--- src/rtl/wb_arbiter_if.sv ---
// Register-file write-port bundle: an ALU result source, a buffered load-result
// source, and the arbitrated write port plus buffer status.
interface wb_arbiter_if #(
  parameter int DATA_WIDTH = 32,
  parameter int ADDR_WIDTH = 5,
  parameter int FIFO_DEPTH = 4
);
  localparam int CNT_W = $clog2(FIFO_DEPTH) + 1;

  logic                  alu_valid;
  logic [ADDR_WIDTH-1:0] alu_addr;
  logic [DATA_WIDTH-1:0] alu_data;

  logic                  mem_valid;
  logic                  mem_ready;
  logic [ADDR_WIDTH-1:0] mem_addr;
  logic [DATA_WIDTH-1:0] mem_data;

  logic                  wena;
  logic [ADDR_WIDTH-1:0] waddr;
  logic [DATA_WIDTH-1:0] wdata;

  logic [CNT_W-1:0]      fifo_count;
  logic                  stall_req;

  modport master (
    output alu_valid, alu_addr, alu_data,
    output mem_valid, mem_addr, mem_data,
    input  mem_ready,
    input  wena, waddr, wdata,
    input  fifo_count, stall_req
  );

  modport slave (
    input  alu_valid, alu_addr, alu_data,
    input  mem_valid, mem_addr, mem_data,
    output mem_ready,
    output wena, waddr, wdata,
    output fifo_count, stall_req
  );
endinterface

--- src/rtl/wb_arbiter.sv ---
// Write-back arbiter: ALU results own the register-file port; load results queue
// in a small FIFO and drain on idle cycles, killed if a younger ALU write hits them.
module wb_arbiter #(
  parameter int DATA_WIDTH = 32,
  parameter int ADDR_WIDTH = 5,
  parameter int FIFO_DEPTH = 4
) (
  input  logic        clk,
  input  logic        rst,
  wb_arbiter_if.slave bus
);
  localparam int PTR_W = $clog2(FIFO_DEPTH);
  localparam int CNT_W = PTR_W + 1;

  logic [ADDR_WIDTH-1:0] ent_addr [FIFO_DEPTH];
  logic [DATA_WIDTH-1:0] ent_data [FIFO_DEPTH];
  logic [FIFO_DEPTH-1:0] ent_valid;

  logic [PTR_W-1:0]      head;
  logic [PTR_W-1:0]      tail;
  logic [CNT_W-1:0]      count;
  logic [CNT_W-1:0]      count_next;

  logic                  alu_write;
  logic                  full;
  logic                  empty;
  logic                  push;
  logic                  pop;
  logic                  head_live;

  logic                  wena_q;
  logic [ADDR_WIDTH-1:0] waddr_q;
  logic [DATA_WIDTH-1:0] wdata_q;

  // Register 0 is hardwired, so zero-address traffic is handshaken but dropped.
  always_comb begin
    alu_write = bus.alu_valid && (bus.alu_addr != '0);
    full      = (count == CNT_W'(FIFO_DEPTH));
    empty     = (count == '0);
    push      = bus.mem_valid && !full && (bus.mem_addr != '0);
    pop       = !alu_write && !empty;
    head_live = ent_valid[head];
  end

  always_comb begin
    count_next = count;
    case ({push, pop})
      2'b10:   count_next = count + CNT_W'(1);
      2'b01:   count_next = count - CNT_W'(1);
      default: count_next = count;
    endcase
  end

  // The push is applied after the kill sweep so a same-cycle load to the ALU's
  // destination survives: it is younger than the ALU result.
  always_ff @(posedge clk or posedge rst) begin
    if (rst) begin
      for (int i = 0; i < FIFO_DEPTH; i++) begin
        ent_addr[i] <= '0;
        ent_data[i] <= '0;
      end
      ent_valid <= '0;
      head      <= '0;
      tail      <= '0;
      count     <= '0;
    end else begin
      if (alu_write) begin
        for (int i = 0; i < FIFO_DEPTH; i++) begin
          if (ent_addr[i] == bus.alu_addr) begin
            ent_valid[i] <= 1'b0;
          end
        end
      end
      if (push) begin
        ent_addr[tail]  <= bus.mem_addr;
        ent_data[tail]  <= bus.mem_data;
        ent_valid[tail] <= 1'b1;
        tail            <= tail + PTR_W'(1);
      end
      if (pop) begin
        head <= head + PTR_W'(1);
      end
      count <= count_next;
    end
  end

  // A killed head still pops but leaves the port idle, holding address and data.
  always_ff @(posedge clk or posedge rst) begin
    if (rst) begin
      wena_q  <= 1'b0;
      waddr_q <= '0;
      wdata_q <= '0;
    end else if (alu_write) begin
      wena_q  <= 1'b1;
      waddr_q <= bus.alu_addr;
      wdata_q <= bus.alu_data;
    end else if (pop && head_live) begin
      wena_q  <= 1'b1;
      waddr_q <= ent_addr[head];
      wdata_q <= ent_data[head];
    end else begin
      wena_q  <= 1'b0;
    end
  end

  assign bus.mem_ready  = !full;
  assign bus.stall_req  = full;
  assign bus.fifo_count = count;
  assign bus.wena       = wena_q;
  assign bus.waddr      = waddr_q;
  assign bus.wdata      = wdata_q;
endmodule

--- src/flat_wrapper.sv ---
// flat-port wrapper written by rule: the top's interface ports become plain ports
module wb_arbiter_flat 
#(
  parameter int DATA_WIDTH = 32,
  parameter int ADDR_WIDTH = 5,
  parameter int FIFO_DEPTH = 4
)
  (clk, rst, bus_alu_valid, bus_alu_addr, bus_alu_data, bus_mem_valid, bus_mem_addr, bus_mem_data, bus_mem_ready, bus_wena, bus_waddr, bus_wdata, bus_fifo_count, bus_stall_req);
  wb_arbiter_if #(.DATA_WIDTH(DATA_WIDTH), .ADDR_WIDTH(ADDR_WIDTH), .FIFO_DEPTH(FIFO_DEPTH)) bus_i ();
  input  logic clk;
  input  logic rst;
  input wire logic [$bits(bus_i.alu_valid)-1:0] bus_alu_valid;
  input wire logic [$bits(bus_i.alu_addr)-1:0] bus_alu_addr;
  input wire logic [$bits(bus_i.alu_data)-1:0] bus_alu_data;
  input wire logic [$bits(bus_i.mem_valid)-1:0] bus_mem_valid;
  input wire logic [$bits(bus_i.mem_addr)-1:0] bus_mem_addr;
  input wire logic [$bits(bus_i.mem_data)-1:0] bus_mem_data;
  output wire logic [$bits(bus_i.mem_ready)-1:0] bus_mem_ready;
  output wire logic [$bits(bus_i.wena)-1:0] bus_wena;
  output wire logic [$bits(bus_i.waddr)-1:0] bus_waddr;
  output wire logic [$bits(bus_i.wdata)-1:0] bus_wdata;
  output wire logic [$bits(bus_i.fifo_count)-1:0] bus_fifo_count;
  output wire logic [$bits(bus_i.stall_req)-1:0] bus_stall_req;
  assign bus_i.alu_valid = bus_alu_valid;
  assign bus_i.alu_addr = bus_alu_addr;
  assign bus_i.alu_data = bus_alu_data;
  assign bus_i.mem_valid = bus_mem_valid;
  assign bus_i.mem_addr = bus_mem_addr;
  assign bus_i.mem_data = bus_mem_data;
  assign bus_mem_ready = bus_i.mem_ready;
  assign bus_wena = bus_i.wena;
  assign bus_waddr = bus_i.waddr;
  assign bus_wdata = bus_i.wdata;
  assign bus_fifo_count = bus_i.fifo_count;
  assign bus_stall_req = bus_i.stall_req;
  wb_arbiter #(.DATA_WIDTH(DATA_WIDTH), .ADDR_WIDTH(ADDR_WIDTH), .FIFO_DEPTH(FIFO_DEPTH)) u_core (.clk(clk), .rst(rst), .bus(bus_i));
endmodule
--- config.mk ---
export PLATFORM = ihp-sg13g2
export DESIGN_NAME = wb_arbiter_flat
export DESIGN_NICKNAME = d
export VERILOG_FILES = /design/src/rtl/wb_arbiter_if.sv /design/src/rtl/wb_arbiter.sv /design/src/flat_wrapper.sv
export SDC_FILE = /design/constraint.sdc
export NUM_CORES = 1
export LEC_CHECK = 0
export CAP_MARGIN = 5
export CORE_MARGIN = 25
export CORE_UTILIZATION = 48
export CTS_BUF_LIST = sg13g2_buf_8
export CTS_CLUSTER_DIAMETER = 50
export DETAILED_ROUTE_END_ITERATION = 12
export DONT_BUFFER_PORTS = 1
export HOLD_SLACK_MARGIN = 0.15
export PLACE_DENSITY = 0.64
export RECOVER_POWER = 50
export SYNTH_ARGS = -nofsm -noshare
export SYNTH_HDL_FRONTEND = slang
export SYNTH_SLANG_ARGS = --single-unit
--- constraint.sdc ---
create_clock -name clk -period 4.8 [get_ports clk]
set_input_delay 0.72 -clock clk [delete_from_list [all_inputs] [get_ports clk]]
set_output_delay 0.72 -clock clk [all_outputs]
set_load 0.03 [all_outputs]
Word level (Yosys, flattened, before mapping):

Cells that the tools add are included.

* word-level logic and storage cells: 79
* flip-flop bits (word level): 197
* input bits: 78

* reduce and logical (&&, ||, !) cells: 15
* add/sub/neg operators: 4
* equal/unequal tests: 7
* multiplexer cells: 29
* bitwise operators: 3
* magnitude comparators: 6

Operators by type and width (count)
* $mux W32: 5
* $bwmux W128: 1
* $bmux W32 S2: 1
* $demux W32 S2: 1
* $mux W5: 5
* $bwmux W20: 1
* $eq A5 B5 Y1: 4
* $bmux W5 S2: 1
* $demux W5 S2: 1
* $reduce_bool A5 Y1: 2
* $mux W1: 8
* $mux W4: 2
* $logic_and A1 B1 Y1: 7
* $ge A3 B3 Y1 const B: 2
* $lt A2 B3 Y1 const B: 2
* $not A2 Y3: 2
* $pmux W3 S2: 1
* $add A2 B1 Y2 const B: 2
* $or A4 B4 Y4: 1
* $reduce_bool A2 Y1: 2
* $add A3 B1 Y3 const B: 1
* $eq A3 B3 Y1 const B: 1
* $logic_not A1 Y1: 3
* $logic_not A3 Y1: 1
* other kinds (7): 7

Longest topological paths before layout:

Gate-level depths: netlist of the first run.

* depth after elaboration: 7
* mapped depth: 10
* depth with buffers taken out: 5

Least setup slack after synthesis of the first run:

Ideal clock, no wire load.

* path kind: in2reg
* from: input port bus_mem_addr[3]
* to: register u_core.ent_addr[3] (netlist name)
* stages on the path: 8
* arrival: 1.572 ns
* data required time: 4.678 ns
* path slack: 3.106 ns
* path through: nor4_1 a221oi_1 buf_4 nand3_1 buf_1 buf_4 buf_8 mux2_1

* word-level cells in the longest chain between the ends: 2

Ends and longest elaborated chain
* start, declared: line flat_wrapper.sv:16 `input wire logic [$bits(bus_i.mem_addr)-1:0] bus_mem_addr;`
* $reduce_bool A5 Y1: line wb_arbiter.sv:40 `push = bus.mem_valid && !full && (bus.mem_addr != '0);`
* $logic_and A1 B1 Y1: line wb_arbiter.sv:40
* end signal, assigned by index: line wb_arbiter.sv:75 `ent_addr[tail] <= bus.mem_addr;`
* end, declared: line wb_arbiter.sv:15 `logic [ADDR_WIDTH-1:0] ent_addr [FIFO_DEPTH];`

Several ways; a longest one is shown, not always the timed one.
A chain may end at the register's enable or synchronous reset.

Worst setup path in the final report of the first run:

* from: register u_core.count[0] (netlist: u_core.bus.fifo_count[0])
* to: register u_core.ent_data[47] (netlist name)

* word-level cells in the longest chain between the ends: 4

Ends and longest elaborated chain
* start, declared: line wb_arbiter.sv:21 `logic [CNT_W-1:0] count;`
* start signal, assigned: line wb_arbiter.sv:83 `count <= count_next;`
* $eq A3 B3 Y1: line wb_arbiter.sv:38 `full = (count == CNT_W'(FIFO_DEPTH));`
* $logic_not A1 Y1: line wb_arbiter.sv:40
* $logic_and A1 B1 Y1 (2 in series): line wb_arbiter.sv:40
* end signal, assigned by index: line wb_arbiter.sv:76 `ent_data[tail] <= bus.mem_data;`
* end, declared: line wb_arbiter.sv:16 `logic [DATA_WIDTH-1:0] ent_data [FIFO_DEPTH];`

No other way between the ends.

==> results of run 1 <==
[through the flow]
step           hold slack, ps  std cells  instance area [um^2]  power (uW)
5_1_grt                   319        749                 17700        7200
6_report                  307        749                 17700        6880
3_5_place_dp              294        695                 16500        5710
4_1_cts                   304        749                 17700        6920
2_1_floorplan             273        664                 16700        5380
3_3_place_gp              288        695                 16500        5660
[layout make-up]
type | instances | area (um^2) | area share (%)
sequential | 197 | 9650 | 54.4
multi-input combinational | 404 | 6230 | 35.1
clock buffer | 49 | 1160 | 6.52
timing repair buffer | 85 | 617 | 3.48
inverter | 9 | 49.0 | 0.276
clock inverter | 5 | 27.2 | 0.154
[power by group through the flow]
| stage | Clock, uW | Sequential [uW] | Combinational, uW |
|---|---|---|---|
| final | 1200 | 3850 | 1820 |
| after global routing | 1290 | 3930 | 1990 |
| after CTS | 1220 | 3870 | 1840 |
| after detailed placement | 0 | 3890 | 1820 |
| after global placement | 0 | 3860 | 1800 |
| after floorplan | 0 | 3750 | 1630 |
[sequential cells by signal (all words and copies together), names as in the netlist, 2 cells and up]
register	flops
u_core.bus.wdata	32
u_core.ent_addr	20
u_core.bus.fifo_count	3
u_core.ent_data	128
u_core.ent_valid	4
u_core.bus.waddr	5
u_core.tail	2
u_core.head	2
[final timing paths]
path | endpoint | start | cells past startpoint | slack [ps]
max in group asynchronous | u_core.bus.wdata[16] | rst | 5 | 3080
setup / recovery | u_core.ent_data[47] | u_core.bus.fifo_count[0] | 8 | 2340
min in group asynchronous | u_core.tail[1] | rst | 1 | 730
hold / removal | u_core.ent_valid[1] | u_core.ent_valid[1] | 2 | 310
hold reg to reg | u_core.ent_valid[1] | u_core.ent_valid[1] | 2 | 310
setup reg to reg | u_core.ent_data[47] | u_core.bus.fifo_count[0] | 8 | 2340
[synth_stat cells]
cell / count
a21oi_1: 37
a221oi_1: 2
a22oi_1: 2
and2_1: 3
and4_1: 1
buf_1: 18
buf_16: 5
buf_2: 17
buf_4: 8
buf_8: 6
dfrbpq_1: 197
inv_1: 9
mux2_1: 148
mux4_1: 38
nand2_1: 43
nand2_2: 2
nand2b_1: 3
nand2b_2: 1
nand3_1: 5
nand3b_1: 1
nor2_2: 1
nor2b_1: 35
nor2b_2: 1
nor3_1: 5
nor4_1: 3
o21ai_1: 43
or2_1: 2
or4_1: 1
xnor2_1: 13
xor2_1: 14
[layer usage]
metal	global-route usage [%]	part of all wire [%]	up-vias
Metal1	-	-	2736
Metal2	17.1	53	2487
Metal3	12.0	46	50
Metal4	0	0.76	0
Metal5	0	0	-
[cell families after synthesis]
family / Yosys count
XOR/XNOR: 27
multiplexers: 186
AND/OR/NAND/NOR: 107
buffers and inverters: 63
flip-flops: 197
AO/OA/AOI/OAI: 84
[worst register-to-register path: stages, from the launching register on]
cell and delay [ps]:
dfrbpq_1 360, nor2_1 180, a221oi_1 530, nor2b_2 260, nand2_2 190, buf_1 220, buf_1 230, buf_1 200
mux2_1 170
==> flow_summary.toml, run 1 <==
[routing]
dr.pass1.iters = 5
drt-metal2-wl_mm = 15.7
postRouteAntennaNets = 0
drtIter0Drc = 235
wl_metal3_mm = 13.6
wl_per_cell_um = 39.5
routed_wl_mm = 29.6
vias = 5273
vias_per_cell = 7.04
wl_metal4_um = 224
drc = 0

[worst_setup_path]
required_ps = 4980
cp-end-kind = "flop"
cp_slowest_cell = "a221oi_1"
crit_top_cell = "buf_1"
crit_path_max_fanout = 8
cpPeakStageDelay_ps = 530
critPathTopFamily = "buffers and inverters"
crit_type = "reg -> reg"
setup.worst_path.start_class = "flop"
crit_chain = "nor2_1 > a221oi_1 > nor2b_2 > nand2_2 > buf_1 > buf_1 > buf_1 > mux2_1"
critPathBufInv = 3
crit_arrival_ps = 2640

[synthesis]
syn_area_per_cell_um2 = 25.1
ys_seq_elements = 197
netlist_instances = 664
yosys_warnings = 1
synth_comb_area_leader = "multiplexers"
synthTopCellsByArea = "dfrbpq_1 58%, mux2_1 16%, mux4_1 8.7%, o21ai_1 2.3%, a21oi_1 2.0%"
synth_fp_nets = 742
synth_top_area_share_pct = 57.8
synth_top_area_cell = "dfrbpq_1"
yosys-mux-area-fraction_pct = 24.8
synth_compound_area_share_pct = 4.65
synthSimpleGateAreaFrac_pct = 5.55
synth_xor_xnor_area_share_pct = 2.35
synth_cell_types = 30
syn_area_um2 = 16700
synth_seq_area_share_pct = 57.8

[job]
cap_viol_max_count = 0

[timing]
fin_crit_sh_pct = 51.3
rsz0062_at_grt = "false"
tns_ps = 0
drv_fanout = 1
hold_viol_final = 0
tightest_slew_ps = 606
final_max_slew_viol_count = 0
relSlewSlack_pct = 75.8
finalCriticalPeriod_ps = 2460
finalClockSkew_ps = 17.5
setup_viol_count_final = 0
max_freq_ghz = 0.406
setup_ws_ps = 2340

[clock_network]
post_cts_resized = 0
hold_buffers = 0
cts_setup_buffers = 0
clk_latency_ps = 320
cts_buffer_depth = 3
cts_made_buffers = 49
clockRootBuffer = "buf_8"
h-tree-depth = 5
cts_tree = "built"
clk_pin_slew_worst_paths_ps = 30
clock-sinks = 197

[power]
worst_ir_drop_vdd_uv = 3010
combPwrFrac_pct = 26.5
p_per_area_nw_per_um2 = 388
p_seq_share_pct = 56.0
internal_power_uw = 5210
power.switching_uw = 1670
swShare_pct = 24.3
power_leakage_uw = 1.13
pwr-share-clk_pct = 17.5

[grt]
grt_pass1_wl_mm = 44.7
grt_pass1_vias = 5804
overflow = 0
track_usage_pct = 7.14
grt_max_degree = 17
antenna_found_initial = 0

[die]
num_tap_cells = 0
die_area_um2 = 55900
die-width_um = 237
start_util_pct = 49.5
rows = 48
ioPinCount = 121
core_area_um2 = 33700
die_y_um = 237

[finish]
fin_util_pct = 52.6
final_common_cell = "dfrbpq_1"
antenna_cells = 0
nFillCells = 1734
nNetsFinal = 824
layout_common_cells = "197 x dfrbpq_1, 148 x mux2_1, 85 x buf_1"
syn_to_final_growth_pct = 6.15
drive_gt1_share_pct = 7.08

[placed_design]
dp_hpwl_mm = 22.7
port_buffers = 0
gp_congestion = 0.529
preCtsSetupSlack_ps = 2120

[outcome]
violations = "max-fanout violations"
status = "finished with violations"

[min_path]
hold_path.class = "reg -> reg"
Note: power is estimated with default switching activity, not from simulation.
==> inputs of run 2 (changes only) <==
Settings changed: ABC_AREA set to 1, PLACE_DENSITY 0.64 to 0.66.
Clock period 4.8 ns to 2.2 ns, I/O delays scaled along.
==> run 2 against run 1 <==
The run still ends with max-fanout violations unresolved. Sequential share of layout area decreased by 2.0 points. Power increased by 100%. Flip-flop and latch count unchanged. Design area increased by 3.9%. Routed wire length increased by 14%. Clock power increased by 120%. Critical path type unchanged. Largest power group unchanged.
==> flow_summary.toml, run 2 <==
[die]
ioPinCount = 121
die_y_um = 240
die-width_um = 240
core_area_um2 = 35100
die_area_um2 = 57700
start_util_pct = 49.4
rows = 49
num_tap_cells = 0

[clock_network]
clockRootBuffer = "buf_8"
clock-sinks = 197
cts_buffer_depth = 3
cts_made_buffers = 49
clk_latency_ps = 310
cts_tree = "built"
cts_setup_buffers = 0
h-tree-depth = 5
clk_pin_slew_worst_paths_ps = 30

[synthesis]
synth_seq_area_share_pct = 55.6
synth_cell_types = 26
yosysMostFrequentCell = "nand2_1"
synth_top_area_share_pct = 55.6
netlist_instances = 1046
ys_seq_elements = 197
synth_fp_nets = 1124
synthTopCellsByArea = "dfrbpq_1 56%, a21oi_1 9.4%, nand2_1 8.5%, o21ai_1 6.2%, buf_8 3.9%"
syn_area_per_cell_um2 = 16.6
synth_commonest_cells = "204 x nand2_1, 197 x dfrbpq_1, 180 x a21oi_1, 119 x o21ai_1, 81 x nor2_1"
ys.flop_type = "dfrbpq_1"
syn_area_um2 = 17400
synth_top_area_cell = "dfrbpq_1"
yosys_warnings = 1

[power]
p_seq_share_pct = 58.5
p_per_area_nw_per_um2 = 762
power.switching_uw = 4010
pwr-share-clk_pct = 18.8
combPwrFrac_pct = 22.6
power.total_uw = 14000
internal_power_uw = 10000
swShare_pct = 28.6
worst_ir_drop_vdd_uv = 18000
power_leakage_uw = 1.14

[grt]
grt_pass1_wl_mm = 52.5
grt_pass1_vias = 7747
grt_max_degree = 17
antenna_found_initial = 0
track_usage_pct = 7.74
overflow = 0

[finish]
fin_util_pct = 52.4
final_common_cell = "nand2_1"
largest_reg_flops = 128
nNetsFinal = 1238
nFillCells = 1994
top_register = "u_core.ent_data"
antenna_cells = 0
drive_gt1_share_pct = 5.76
seq_area_um2 = 9650
layout_common_cells = "205 x nand2_1, 197 x dfrbpq_1, 180 x a21oi_1"
multi_input_area_um2 = 6200
syn_to_final_growth_pct = 6.11
finalNonFillerCells = 1163

[timing]
rsz0062_at_grt = "false"
finalClockSkew_ps = 7.36
tightest_slew_ps = 396
finalCriticalPeriod_ps = 1690
hold_viol_final = 0
drv_fanout = 1
setup_ws_ps = 511
setup_viol_count_final = 0
tns_ps = 0
final_max_slew_viol_count = 0
fin_crit_sh_pct = 76.8
relSlewSlack_pct = 84.2
max_freq_ghz = 0.592

[placed_design]
dp_hpwl_mm = 26.0
preCtsSetupSlack_ps = 543
gp_congestion = 0.526
port_buffers = 0
placed_cells = 1107

[worst_setup_path]
r2r-end = "u_core.bus.wdata[3]"
cp-end-kind = "flop"
crit_path_max_fanout = 8
required_ps = 2370
setup.worst_path.start_class = "flop"
r2r_cells = 8
rrSetupSlack_ps = 510
crit_arrival_ps = 1860
r2r-start = "u_core.bus.fifo_count[2]"
crit_type = "reg -> reg"

[routing]
drtIter0Drc = 397
postRouteAntennaNets = 0
vias_per_cell = 6.29
dr.pass1.iters = 4
drc = 0
vias = 7318
routed_wl_mm = 33.7
wl_per_cell_um = 29.0

[min_path]
hold_path.class = "in -> reg"
hold-path-cell-count = 2
min_to = "u_core.bus.waddr[4]"
min_from = "bus_alu_addr[4]"

[outcome]
status = "finished with violations"
violations = "max-fanout violations"

[job]
cap_viol_max_count = 0
run 2: cell count changes in the layout (fill, tap and decap cells not counted), moves of 4 or more:
cell,delta
nand3_1,+8
nor2_1,+80
a21oi_1,+143
inv_1,+41
nand2_1,+162
mux4_1,-38
nor2_2,+4
o21ai_1,+76
buf_2,+6
buf_1,+52
mux2_1,-148
a22oi_1,+33
run 2: routing by layer:
layer	track usage, %	wire length [um]
Metal2	18.5	17500
Metal3	13.0	15700
Metal4	0.0674	502
Metal5	0	0
run 2: worst max path at each step:
stage                             start                        to  slack (ps)
6_report       u_core.bus.fifo_count[2]       u_core.bus.wdata[3]         510
3_5_place_dp   u_core.bus.fifo_count[0]       u_core.ent_data[74]         540
2_1_floorplan                       rst  u_core.bus.fifo_count[0]         800
5_1_grt        u_core.bus.fifo_count[0]       u_core.ent_data[79]         350
4_1_cts        u_core.bus.fifo_count[0]             bus_mem_ready         490
3_3_place_gp   u_core.bus.fifo_count[0]       u_core.ent_data[79]         540
run 2: area by class of cell:
class | instances | share of cell area [%]
inverter | 53 | 1.64
timing repair buffer | 145 | 5.87
multi-input combinational | 714 | 33.7
sequential | 197 | 52.4
clock inverter | 5 | 0.148
clock buffer | 49 | 6.28
run 2: worst max-delay path, cell delays in order (launching register included):
cell	delay (ps)
dfrbpq_1	320
inv_1	110
nand2_1	120
nand3_1	260
nand2_2	220
buf_2	190
buf_1	190
nor2_1	60
a21oi_1	80
run 2: cell families (layout without fill, tap and decap cells):
logic type                after synthesis  after routing  synth area share, %
buffers and inverters                 135            252                 8.66
xor gates and xnor gates               24             24                 2.01
AOI/OAI and AO/OA                     338            338                 18.1
DFF                                   197            197                 55.6
and+or+nand+nor                       352            352                 15.6
run 2: timing repair:
action                                 in CTS  in global routing
endpoints found under the hold margin       3                  0
resized for setup                           0                  0
hold buffers                                2                  0
run 2: power groups by stage:
stage	combinational [uW]	sequential (uW)	clock (uW)
finish	3180	8210	2640
global route	3640	8360	2810
CTS	3170	8240	2660
detailed placement	3150	8280	0
global placement	3070	8260	0
floorplan	2730	8000	0
run 2: through the flow:
step | hold WS [ps] | instance area [um^2]
floorplan | 266 | 17400
global placement | 277 | 17200
detailed placement | 281 | 17200
CTS | 151 | 18400
global route | 158 | 18400
finish | 166 | 18400
==> inputs of run 3 (changes only) <==
Clock period 2.2 ns to 1.5 ns, I/O delays scaled along.
==> run 3 against run 2 <==
The flow still finishes with violations (max-fanout violations). Power increased by 50%. Design area grew 8.5%. Routed wire length up 5.9%.
==> flow_summary.toml, run 3 (synthesis results as in run 2) <==
[timing]
max_freq_ghz = 0.703
drv_fanout = 1
hold_viol_final = 0
finalCriticalPeriod_ps = 1420
tns_ps = 0
tightest_slew_ps = 251
relSlewSlack_pct = 90.0
finalClockSkew_ps = 14.5
fin_crit_sh_pct = 94.8
final_max_slew_viol_count = 0
rsz0062_at_grt = "false"
setup_viol_count_final = 0

[power]
worst_ir_drop_vdd_uv = 34000
power_leakage_uw = 1.08
p_per_area_nw_per_um2 = 1050

[grt]
grt_pass1_wl_mm = 55.5
overflow = 0
antenna_found_initial = 0
grt_pass1_vias = 8158
grt_max_degree = 17
track_usage_pct = 8.17

[clock_network]
h-tree-depth = 5
clk_latency_ps = 320
cts_buffer_depth = 3
clock-sinks = 197
clk_pin_slew_worst_paths_ps = 30
cts_made_buffers = 49
cts_setup_buffers = 0
clockRootBuffer = "buf_8"
cts_tree = "built"

[worst_setup_path]
critPathTopFamily = "buffers and inverters"
cp_slowest_cell = "dlygate4sd3_1"
cp-end-kind = "flop"
setup.worst_path.start_class = "input pin"
required_ps = 1680
crit_arrival_ps = 1610
crit_type = "in -> reg"
critPathBufInv = 6
crit_path_max_fanout = 8
crit_chain = "dlygate4sd3_1 > inv_2 > nand3_1 > nand2_2 > nor3_2 > buf_8 > buf_2 > buf_1 > buf_1 > nor2_1 > a21oi_1"
crit_top_cell = "buf_1"
cpPeakStageDelay_ps = 360

[placed_design]
port_buffers = 0
gp_congestion = 0.526
dp_hpwl_mm = 26.6
dpl_cell_area_um2 = 17600

[die]
die_area_um2 = 57700
rows = 49
core_area_um2 = 35100
die_y_um = 240
start_util_pct = 49.4
ioPinCount = 121
die-width_um = 240
num_tap_cells = 0

[routing]
routed_wl_mm = 35.7
drc = 0
vias_per_cell = 6.16
vias = 7779
drtIter0Drc = 358
postRouteAntennaNets = 0
dr.pass1.iters = 5
wl_per_cell_um = 28.3

[finish]
drive_gt1_share_pct = 7.52
top_register = "u_core.ent_data"
fin_area_um2 = 20000
layout_common_cells = "204 x nand2_1, 197 x dfrbpq_1, 180 x a21oi_1"
antenna_cells = 0
largest_reg_flops = 128
final_common_cell = "nand2_1"
syn_to_final_growth_pct = 15.1
nNetsFinal = 1338

[min_path]
hold_path.class = "in -> reg"

[outcome]
violations = "max-fanout violations"
status = "finished with violations"

[job]
cap_viol_max_count = 0
-- run 3: cell types whose count changed in the layout (fill, tap and decap cells not counted), sizes merged --
cell / change
buf: +25
dlygate4sd3: +75
-- run 3: path summary, 6_finish.rpt --
path	startpoint	to	slack [ps]	cells past startpoint
min reg2reg	u_core.ent_valid[2]	u_core.ent_valid[2]	290	2
min	bus_alu_addr[2]	u_core.ent_valid[3]	180	3
max	bus_mem_addr[4]	u_core.ent_addr[3]	80	11
max in group asynchronous	rst	u_core.ent_data[3]	470	4
max reg2reg	u_core.head[1]	u_core.bus.wdata[29]	160	8
min in group asynchronous	rst	u_core.ent_data[27]	350	2
-- run 3: worst min-delay path, delay by kind of cell --
kind,cells,cell delay (ps)
compound gates,1,100
simple gates,1,60
xor+xnor,1,50
-- run 3: layout make-up --
cell class	instances	area (um^2)
sequential	197	9650
inverter	53	301
clock inverter	5	27.2
clock buffer	49	1160
timing repair buffer	245	2640
multi-input combinational	714	6200
fill	1869	15100
-- run 3: report_power, final --
part / switching, uW / internal, uW / total (uW)
clock network: 1500 / 2400 / 3900
logic: 3040 / 2030 / 5070
registers: 1460 / 10500 / 12000
total: 6010 / 15000 / 21000
-- run 3: metal layers --
layer   track usage (%)  wire [um]  share of wire (%)
Metal5                0         11              0.031
Metal4                0        604                1.7
Metal3             13.6      16300                 46
Metal2             19.7      18800                 53
-- run 3: what timing repair did --
action                                  CTS  global route
endpoints found under the setup margin    0             4
gates resized for setup                   0             2
hold endpoints to repair                188             1
hold buffers                             76             1
-- run 3: metrics by stage --
step / power [uW] / hold WS [ps] / util [%] / setup slack (ps) / instances
after global placement: 16900 / 277 / 50.0 / 175 / 1129
after CTS: 21100 / 155 / 57.0 / 108 / 1262
after floorplan: 15700 / 266 / - / 203 / 1046
after global routing: 22100 / 159 / 56.9 / 1.69 / 1263
after detailed placement: 17000 / 281 / 50.1 / 71.5 / 1132
final: 21000 / 178 / 56.9 / 78.0 / 1263
